$ cat config.mk
export PLATFORM = asap7
export DESIGN_NAME = multi_channel_output_serializer
export DESIGN_NICKNAME = d
export VERILOG_FILES = /design/src/rtl/multi_channel_output_serializer.sv
export SDC_FILE = /design/constraint.sdc
export NUM_CORES = 1
export LEC_CHECK = 0
export BUFFER_PORTS_ARGS = -buffer_cell BUFx2_ASAP7_75t_R
export CAP_MARGIN = 10
export CORE_UTILIZATION = 52
export CORNER = BC
export DETAILED_ROUTE_END_ITERATION = 10
export PLACE_DENSITY = 0.88
export SYNTH_ARGS = -nofsm -noshare
export SYNTH_HDL_FRONTEND = slang
export SYNTH_SLANG_ARGS = --single-unit
$ cat constraint.sdc
# times in ps, capacitances in fF
create_clock -name clk -period 214 [get_ports clk]
set_clock_uncertainty 5 [all_clocks]
set_input_delay 64.2 -clock clk [delete_from_list [all_inputs] [get_ports clk]]
set_output_delay 64.2 -clock clk [all_outputs]
set_load 5 [all_outputs]
$ cat src/rtl/multi_channel_output_serializer.sv
// Dumps one SRAM read channel as a serial bitstream on a debug request, streaming
// consecutive words gaplessly by prefetching the next word into a holding register.
module multi_channel_output_serializer #(
    parameter int DATA_WIDTH = 16,
    parameter int ADDR_WIDTH = 12,
    parameter int NUM_CH     = 4,
    parameter int SEL_WIDTH  = 2,
    parameter int RD_LATENCY = 1
) (
    input  logic                         clk,
    input  logic                         rst_n,
    input  logic                         debug_en,
    input  logic [SEL_WIDTH-1:0]         sram_select,
    input  logic [ADDR_WIDTH:0]          word_count,
    input  logic                         msb_first,
    input  logic                         hold,
    output logic                         rd_en,
    output logic [ADDR_WIDTH-1:0]        rd_addr,
    input  logic [NUM_CH*DATA_WIDTH-1:0] rd_data,
    output logic                         serial_out,
    output logic                         serial_out_valid,
    output logic                         dump_done
);

    localparam logic [1:0] S_IDLE  = 2'd0;
    localparam logic [1:0] S_FETCH = 2'd1;
    localparam logic [1:0] S_SHIFT = 2'd2;
    localparam logic [1:0] S_DONE  = 2'd3;

    localparam int CNT_W = $clog2(DATA_WIDTH);
    localparam logic [CNT_W-1:0] LAST_BIT = CNT_W'(DATA_WIDTH - 1);
    // Prefetch request is registered, so it is raised one bit earlier than the
    // cycle rd_en must be seen; data then lands one bit before the word ends.
    localparam logic [CNT_W-1:0] PF_BIT   = CNT_W'(DATA_WIDTH - 3 - RD_LATENCY);

    logic [1:0]            r_sync;
    logic                  r_en_d;
    logic [1:0]            r_state;
    logic [SEL_WIDTH-1:0]  r_sel;
    logic [ADDR_WIDTH:0]   r_words_left;
    logic                  r_msb;
    logic                  r_rd_en;
    logic [ADDR_WIDTH-1:0] r_rd_addr;
    logic [RD_LATENCY:1]   r_vld_pipe;
    logic [DATA_WIDTH-1:0] r_shreg;
    logic [DATA_WIDTH-1:0] r_hold_word;
    logic [CNT_W-1:0]      r_bitcnt;
    logic                  r_done;

    logic                  w_en_s;
    logic                  w_start;
    logic                  w_ret;
    logic                  w_bit_go;
    logic                  w_more;
    logic [DATA_WIDTH-1:0] w_ch_word;

    assign w_en_s   = r_sync[1];
    assign w_start  = w_en_s & ~r_en_d;
    assign w_ret    = r_vld_pipe[RD_LATENCY];
    assign w_bit_go = (r_state == S_SHIFT) & ~hold;
    assign w_more   = r_words_left > (ADDR_WIDTH+1)'(1);

    // Out-of-range channel selects read as zero.
    always_comb begin
        w_ch_word = '0;
        for (int c = 0; c < NUM_CH; c++)
            if (r_sel == SEL_WIDTH'(c)) w_ch_word = rd_data[c*DATA_WIDTH +: DATA_WIDTH];
    end

    always_ff @(posedge clk or negedge rst_n) begin
        if (!rst_n) begin
            r_sync <= '0;
            r_en_d <= 1'b0;
        end else begin
            r_sync <= {r_sync[0], debug_en};
            r_en_d <= w_en_s;
        end
    end

    always_ff @(posedge clk or negedge rst_n) begin
        if (!rst_n) begin
            r_state      <= S_IDLE;
            r_sel        <= '0;
            r_words_left <= '0;
            r_msb        <= 1'b0;
            r_rd_en      <= 1'b0;
            r_rd_addr    <= '0;
            r_vld_pipe   <= '0;
            r_shreg      <= '0;
            r_hold_word  <= '0;
            r_bitcnt     <= '0;
            r_done       <= 1'b0;
        end else begin
            r_rd_en       <= 1'b0;
            r_done        <= 1'b0;
            r_vld_pipe[1] <= r_rd_en;
            for (int k = 2; k <= RD_LATENCY; k++) r_vld_pipe[k] <= r_vld_pipe[k-1];
            if (r_rd_en) r_rd_addr <= r_rd_addr + 1'b1;

            if (r_state != S_IDLE && !w_en_s) begin
                // Abort drops any read still in flight so a restart cannot see it.
                r_state    <= S_IDLE;
                r_rd_addr  <= '0;
                r_vld_pipe <= '0;
            end else begin
                case (r_state)
                    S_IDLE: if (w_start) begin
                        r_sel        <= sram_select;
                        r_msb        <= msb_first;
                        r_words_left <= word_count;
                        r_rd_addr    <= '0;
                        if (word_count == '0) begin
                            r_state <= S_DONE;
                            r_done  <= 1'b1;
                        end else begin
                            r_state <= S_FETCH;
                            r_rd_en <= 1'b1;
                        end
                    end
                    S_FETCH: if (w_ret) begin
                        r_shreg  <= w_ch_word;
                        r_bitcnt <= '0;
                        r_state  <= S_SHIFT;
                    end
                    S_SHIFT: begin
                        if (w_ret) r_hold_word <= w_ch_word;
                        if (w_bit_go) begin
                            if (r_bitcnt == PF_BIT && w_more) r_rd_en <= 1'b1;
                            if (r_bitcnt == LAST_BIT) begin
                                if (w_more) begin
                                    r_shreg      <= r_hold_word;
                                    r_bitcnt     <= '0;
                                    r_words_left <= r_words_left - 1'b1;
                                end else begin
                                    r_state <= S_DONE;
                                    r_done  <= 1'b1;
                                end
                            end else begin
                                r_shreg  <= r_msb ? {r_shreg[DATA_WIDTH-2:0], 1'b0}
                                                  : {1'b0, r_shreg[DATA_WIDTH-1:1]};
                                r_bitcnt <= r_bitcnt + 1'b1;
                            end
                        end
                    end
                    S_DONE:  ;
                    default: r_state <= S_IDLE;
                endcase
            end
        end
    end

    assign rd_en            = r_rd_en;
    assign rd_addr          = r_rd_addr;
    assign serial_out       = r_msb ? r_shreg[DATA_WIDTH-1] : r_shreg[0];
    assign serial_out_valid = w_bit_go;
    assign dump_done        = r_done;

endmodule

==> flow_summary.yaml, run 1 <==
cts:
  holdBufCountCts: 0
  cts_root_buf: "BUFx4"
  cts_tree: "done"
  cts_num_sinks: 72
  insertion_delay_ps: 48
  numCtsBuffers: 9
  cts_max_level: 3
  cts.clk_slew.worst_paths_ps: 17
  clk_path_buf_depth: 2
floorplan:
  start_util_pct: 53.1
  io_pins: 100
  die_x_um: 13.8
  dieArea_um2: 191
  core_um2: 137
  num_rows: 43
  die_h_um: 13.8
cells_and_area:
  antenna_cells: 0
  drive_gt1_share_pct: 40.1
  finish.instance_area_um2: 90.6
  final_nets: 838
  area_growth_pct: 24.9
power:
  powerDensity_nw_per_um2: 32200
  vdd_ir_drop_max_uv: 16400
  leakagePower_nw: 50.0
  finalPower_mw: 2.92
synth:
  ys_seq_elements: 72
  syn_area_um2: 72.6
  synth_top_area_share_pct: 37.6
  netlist.top_cell.by_area: "DFFASRHQNx1"
  yosys-top-cells-count: "72 x DFFASRHQNx1, 72 x INVx1, 49 x OA211x2"
  yosysUniqueCellTypes: 39
  ys_warn_count: 1
  ys_seq_area_share_pct: 37.6
  synth_area_leaders: "DFFASRHQNx1 38%, OA211x2 7.9%, OAI21x1 6.3%"
  async_reset_ff_share_pct: 100
  syn_avg_cell_area_um2: 0.132
  syn_inst: 551
  synthFlopType: "DFFASRHQNx1"
flow_run:
  maxCapViolations: 0
worst_setup_path:
  crit_arrival_ps: 146
  cp.required_ps: 145
  crit_type: "reg2out"
  cp_slowest_cell: "DFFASRHQNx1"
  end_kind: "output pin"
  crit_fanout: 3
  crit_path_start_kind: "flip-flop"
  crit_chain: "INVx3 > AND3x4 > BUFx6f"
  cp_slowest_stage_delay_ps: 51
placement:
  place_congestion: 0.595
  place_area_um2: 87.3
  dp_hpwl_um: 1280
  numPortBuffers: 99
hold_path:
  hold_class: "in2reg"
run_status:
  outcome: "finished with violations"
  violations: "negative setup slack"
sta:
  rsz0062_at_grt: "true"
  fmax_mhz: 4650
  layout_min_cycle_time_ps: 215
  max_slew_margin_pct: 80.2
  hold_viol: 0
  setup_viol: 1
  worst_slew_pin_slew_ps: 63.2
  fin_ws_ps: -1.19
  fin_crit_sh_pct: 101
  final_max_slew_viol_count: 0
route:
  viasPerCell: 7.20
  wl_um: 1680
  first_iter_violations: 175
  drt_pass1_iterations: 5
  vias: 6086
  wl_per_cell_um: 1.99
  drc: 0
  final_antenna_net_count: 0
global_routing:
  grtUsageTotal_pct: 10.6
  grt_pass1_vias: 5755
  grt_max_degree: 66
  grt_pass1_wl_um: 2670
  gr-total-overflow: 0
-- area by class of cell --
class | instances | area (um2)
fillers | 616 | 46.1
inverters | 73 | 3.24
multi-input cells | 367 | 38.8
repair buffers | 159 | 13.7
tie cells | 72 | 3.15
clock inverters | 1 | 0.0875
flip-flops and latches | 72 | 27.3
clock buffers | 15 | 1.87
well taps | 86 | 2.51
-- layout by cell type (no fill, tap or decap), types with 3 or more instances in the layout --
cell type	Yosys	layout
AND2x2	24	22
AND3x1	18	17
AND4x1	7	7
AND5x1	4	4
AO21x1	37	37
AO32x1	3	3
AOI21x1	3	3
AOI22x1	12	12
BUFx2	27	97
BUFx3	5	47
BUFx4	0	9
BUFx6f	3	14
BUFx8	0	5
DFFASRHQNx1	72	72
INVx1	72	71
NAND2x1	47	47
NOR2x1	8	8
OA211x2	49	49
OA21x2	23	23
OA22x2	3	3
OAI21x1	39	39
OR2x2	16	16
OR3x1	16	16
OR4x1	25	25
OR5x1	16	16
TIEHIx1	1	72
XNOR2x2	3	3
-- where the power goes --
group,internal [mW],switching [mW],total [mW]
clock,0.213,0.177,0.390
combinational,0.844,0.786,1.63
sequential,0.727,0.171,0.898
total,1.78,1.13,2.92
-- worst max-delay path: cells and delay by family (launching register included) --
family	cells	cell delay, ps
AND/OR/NAND/NOR	1	22
flip-flops	1	51
buffers and inverters	2	25
-- what timing repair did --
item / in CTS / in global routing
pin swaps: 0 / 1
setup buffers: 5 / 5
cloned: 0 / 0
endpoints found under the setup margin: 2 / 34
gates resized for setup: 8 / 4
-- state kept, by name, indices dropped and copies added, names as in the netlist --
name          cells
r_shreg          16
r_hold_word      16
r_words_left     13
rd_addr          12
r_state           2
r_bitcnt          4
r_msb             1
rd_en             1
r_sel             2
r_sync            2
r_vld_pipe        1
dump_done         1
r_en_d            1
-- stage by stage --
stage	setup WS [ps]	setup TNS, ps	hold slack (ps)	std cells	utilization (%)
after floorplan	-0.631	-5.96	25.8	622	-
after global placement	-2.01	-2.01	26.9	819	63.9
after detailed placement	-2.96	-3.11	27.4	819	63.9
after CTS	-0.955	-1.28	9.17	840	65.8
after global routing	-6.27	-12.9	7.17	845	66.3
final	-1.19	-1.19	9.79	845	66.3
-- metal layers --
| metal | wire, um | vias up | track usage (%) |
|---|---|---|---|
| M1 | - | 2295 | - |
| M2 | 493 | 3208 | 21.2 |
| M3 | 909 | 506 | 23.7 |
| M4 | 206 | 77 | 2.82 |
| M5 | 75 | 0 | 3.81 |
| M6 | 0 | 0 | 0 |
| M7 | 0 | - | 0 |
-- cell families after synthesis --
kind of cell,Yosys count,share of synthesized area (%)
AND/OR/NAND/NOR,186,24.4
AO/OA/AOI/OAI,177,27.8
buffers and inverters,111,9.24
XOR/XNOR,4,0.884
other,1,0.0603
flip-flops,72,37.6
-- final timing paths --
kind	cells after the start	end	slack, ps	startpoint
setup reg to reg	7	r_hold_word[10]	1	r_state[0]
hold reg to reg	1	r_sync[1]	27	r_sync[0]
setup / recovery	3	serial_out_valid	-1	r_state[1]
hold / removal	1	r_sync[0]	10	debug_en
max in group asynchronous	2	r_hold_word[9]	132	rst_n
min in group asynchronous	1	rd_addr[7]	18	rst_n
Power figures use the tool's default switching activity.
==> run 2: changes to the inputs <==
--- a/config.mk
+++ b/config.mk
@@ -10,6 +10,7 @@
 export CORE_UTILIZATION = 52
 export CORNER = BC
 export DETAILED_ROUTE_END_ITERATION = 10
+export MAX_ROUTING_LAYER = M5
 export PLACE_DENSITY = 0.88
 export SYNTH_ARGS = -nofsm -noshare
 export SYNTH_HDL_FRONTEND = slang
==> flow_summary.yaml, run 2 (same netlist as run 1, synthesis figures left out) <==
run_status:
  outcome: "finished clean"
global_routing:
  grt_pass1_vias: 5690
  grt_pass1_wl_um: 2620
  grtUsageTotal_pct: 13.6
  gr-total-overflow: 0
  grt_max_degree: 66
worst_setup_path:
  crit_fanout: 3
  reg2reg_from: "r_words_left[8]"
  cp.required_ps: 145
  crit_path_start_kind: "flip-flop"
  r2r_cells: 6
  end_kind: "output pin"
  crit_type: "reg2out"
  r2r_slack_ps: 2
  crit_arrival_ps: 144
  r2r_end: "r_words_left[1]"
floorplan:
  die_x_um: 13.8
  io_pins: 100
  dieArea_um2: 191
  start_util_pct: 53.1
  die_h_um: 13.8
  num_rows: 43
  core_um2: 137
route:
  drc: 0
  wl_um: 1630
  drt_pass1_iterations: 4
  wl_per_cell_um: 1.92
  vias: 5983
  final_antenna_net_count: 0
  viasPerCell: 7.08
  first_iter_violations: 184
cts:
  cts_num_sinks: 72
  cts_max_level: 3
  cts_root_buf: "BUFx4"
  insertion_delay_ps: 48
  clk_path_buf_depth: 2
  cts.clk_slew.worst_paths_ps: 17
  cts_tree: "done"
  numCtsBuffers: 9
hold_path:
  hold_depth: 1
  worstHoldStart: "debug_en"
  hold_class: "in2reg"
  holdPathEnd: "r_sync[0]"
power:
  leakagePower_nw: 49.9
  vdd_ir_drop_max_uv: 14600
  powerDensity_nw_per_um2: 32100
placement:
  dp_hpwl_um: 1260
  dp_cells: 819
  place_congestion: 0.642
  place_area_um2: 87.3
  numPortBuffers: 99
  dpl_worst_slack_ps: -2.76
sta:
  final_max_slew_viol_count: 0
  max_slew_margin_pct: 80.6
  rsz0062_at_grt: "true"
  layout_min_cycle_time_ps: 214
  fin_crit_sh_pct: 99.8
  fin_setup_tns_ps: 0
  hold_ws_ps: 9.31
  setup_viol: 0
  worst_slew_pin_slew_ps: 62.1
  hold_viol: 0
  fin_ws_ps: 0.469
  fmax_mhz: 4680
cells_and_area:
  final_cell_mix: "98 x BUFx2, 72 x DFFASRHQNx1, 72 x TIEHIx1"
  layout_commonest_cell: "BUFx2"
  finish.instance_area_um2: 90.6
  final_nets: 838
  nFillCells: 610
  layout.cells.non_filler: 845
  antenna_cells: 0
  reg_top3: "r_hold_word x16, r_shreg x16, r_words_left x13"
  area_growth_pct: 24.8
  drive_gt1_share_pct: 40.2
flow_run:
  maxCapViolations: 0
==> run 2: cell types whose count changed in the layout (fill, tap and decap cells not counted) <==
cell and delta:
INVx4 -1, BUFx2 +1, INVx3 +1, INVx2 +1
AND2x2 +1, BUFx8 -3, AND2x4 -1, BUFx12 +2
INVx1 -1
==> run 2: area by class of cell <==
type                            instances  area (um2)  share of cell area (%)
Clock buffer                           15        1.88                    2.08
Inverter                               73        3.25                    3.59
Tie cell                               72        3.15                    3.48
Timing Repair Buffer                  159        13.7                    15.1
Clock inverter                          1      0.0729                  0.0805
Sequential cell                        72        27.3                    30.1
Multi-Input combinational cell        367        38.7                    42.7
Tap cell                               86        2.51                    2.77
==> run 2: through the flow <==
step                power (mW)  util, %
global route              3.00     66.3
CTS                       2.88     65.8
detailed placement        2.45     63.9
global placement          2.43     63.9
floorplan                 2.15        -
finish                    2.91     66.3
==> run 2: worst max-delay path, cell delays in order, from the launching register on <==
cell	delay, ps
DFFASRHQNx1	46
INVx2	10
NAND2x1	9
OA21x2	18
BUFx6f	14
==> run 2: where the power goes <==
part / leakage, nW / internal, mW / switching (mW)
logic: 40.0 / 0.839 / 0.776
clock network: 1.58 / 0.219 / 0.179
registers: 8.33 / 0.727 / 0.169
total: 49.9 / 1.78 / 1.12
==> run 2: worst max path at each step <==
stage,depth (start not counted),slack (ps),start,end
3_5_place_dp,6,-3,word_count[4],r_state[1]
2_1_floorplan,7,-0.6,r_words_left[3],r_shreg[14]
4_1_cts,4,-0.6,r_msb,serial_out
3_3_place_gp,6,-2,word_count[4],r_state[1]
5_1_grt,4,-6,r_msb,serial_out
6_report,4,0.5,r_msb,serial_out
==> run 2: per-layer routing <==
metal	wire, um	track usage (%)
M2	482	20.9
M3	885	23.1
M4	192	3.67
M5	64	2.80
M6	0	-
M7	0	-
==> run 2: repair_timing <==
action,CTS,global route
pin swaps,0,1
hold buffers,0,0
endpoints found under the setup margin,3,22
gates resized for setup,9,4
setup buffers,5,6
==> run 3: changes to the inputs <==
--- a/config.mk
+++ b/config.mk
@@ -9,9 +9,11 @@
 export CAP_MARGIN = 10
 export CORE_UTILIZATION = 52
 export CORNER = BC
+export CTS_CLUSTER_DIAMETER = 8
 export DETAILED_ROUTE_END_ITERATION = 10
 export MAX_ROUTING_LAYER = M5
-export PLACE_DENSITY = 0.88
+export PLACE_DENSITY = 0.9
+export SLEW_MARGIN = 20
 export SYNTH_ARGS = -nofsm -noshare
 export SYNTH_HDL_FRONTEND = slang
 export SYNTH_SLANG_ARGS = --single-unit
==> flow_summary.yaml, run 3 (same netlist as run 1, synthesis figures left out) <==
sta:
  worst_slew_pin_slew_ps: 66.6
  layout_min_cycle_time_ps: 215
  final_max_slew_viol_count: 0
  setup_viol: 2
  hold_viol: 0
  rsz0062_at_grt: "true"
  max_slew_margin_pct: 79.2
  fmax_mhz: 4650
  fin_crit_sh_pct: 100
  hold_ws_ps: 9.70
  fin_ws_ps: -0.901
cts:
  cts_root_buf: "BUFx4"
  insertion_delay_ps: 48
  numCtsBuffers: 9
  cts.clk_slew.worst_paths_ps: 18
  holdBufCountCts: 0
  cts_tree: "done"
  cts_num_sinks: 72
  cts_max_level: 3
  clk_path_buf_depth: 2
floorplan:
  die_h_um: 13.8
  die_x_um: 13.8
  num_rows: 43
  io_pins: 100
  dieArea_um2: 191
  core_um2: 137
  start_util_pct: 53.1
power:
  leakagePower_nw: 49.3
  powerDensity_nw_per_um2: 32500
  vdd_ir_drop_max_uv: 13500
  finalPower_mw: 2.93
cells_and_area:
  antenna_cells: 0
  area_growth_pct: 24.2
  drive_gt1_share_pct: 39.7
  layout_commonest_cell: "BUFx2"
  reg_top3: "r_hold_word x16, r_shreg x16, r_words_left x13"
  final_cell_mix: "97 x BUFx2, 72 x DFFASRHQNx1, 72 x TIEHIx1"
  final_nets: 834
worst_setup_path:
  crit_path_start_kind: "flip-flop"
  crit_type: "reg2out"
  cp.required_ps: 145
  end_kind: "output pin"
  crit_arrival_ps: 146
  crit_fanout: 3
placement:
  numPortBuffers: 99
  dp_hpwl_um: 1260
  place_congestion: 0.628
route:
  vias: 6042
  wl_per_cell_um: 1.94
  viasPerCell: 7.18
  first_iter_violations: 186
  drt_pass1_iterations: 4
  final_antenna_net_count: 0
  drc: 0
  wl_um: 1630
global_routing:
  grtUsageTotal_pct: 13.7
  gr-total-overflow: 0
  grt_pass1_vias: 5694
  grt_max_degree: 40
  grt_pass1_wl_um: 2640
hold_path:
  hold_class: "in2reg"
flow_run:
  maxCapViolations: 0
run_status:
  outcome: "finished with violations"
  violations: "negative setup slack"
run 3: cell types whose count changed in the layout (fill, tap and decap cells not counted), sizes merged:
cell,change
BUF,-5
INV,+1
run 3: final timing paths:
path / cells past startpoint / end / start / slack [ps]
max in group asynchronous: 2 / r_shreg[14] / rst_n / 135
min in group asynchronous: 1 / rd_addr[11] / rst_n / 17
hold reg to reg: 1 / r_sync[1] / r_sync[0] / 27
setup / recovery: 3 / serial_out_valid / r_state[1] / -0.9
setup reg to reg: 5 / r_words_left[0] / r_bitcnt[2] / 4
hold / removal: 1 / r_sync[0] / debug_en / 10
run 3: timing repair:
item | in CTS | in global routing
setup buffers | 3 | 2
pin swaps | 0 | 1
endpoints found under the setup margin | 2 | 3
resized for setup | 9 | 0
run 3: metal layers:
metal  global-route usage, %  up-vias  routed length [um]
M6                         -        0                   0
M7                         -        -                   0
M2                      21.9     3168                 506
M3                      23.3      510                 866
M1                         -     2287                   -
M5                      3.14        0                  67
M4                      2.56       77                 194
run 3: area by class of cell:
class / count / area (um2)
multi-input cells: 367 / 38.6
inverters: 73 / 3.24
clock inverters: 2 / 0.175
clock buffers: 14 / 2.03
well taps: 86 / 2.51
repair buffers: 155 / 13.1
tie cells: 72 / 3.15
fillers: 595 / 46.6
flip-flops and latches: 72 / 27.3
run 3: worst max-delay path, cell delays in order, from the launching register on:
cell and delay (ps):
DFFASRHQNx1 52, INVx3 10, AND3x4 21, BUFx6f 14
run 3: power breakdown:
part	leakage, nW	switching [mW]	internal (mW)
combinational	39.1	0.775	0.814
clock	1.88	0.186	0.252
sequential	8.33	0.173	0.727
run 3: per-stage QoR:
step                      cells  setup TNS [ps]  setup WS, ps  utilization, %  area (um2)
after floorplan             622           -5.96        -0.631               -        75.7
after global placement      820           -1.98         -1.98            63.8        87.2
after detailed placement    820           -2.49         -2.42            63.8        87.2
after CTS                   839           -1.99         -1.75            65.8        89.9
after global routing        841           -11.4         -6.70            65.9        90.1
final                       841           -1.38        -0.901            65.9        90.1
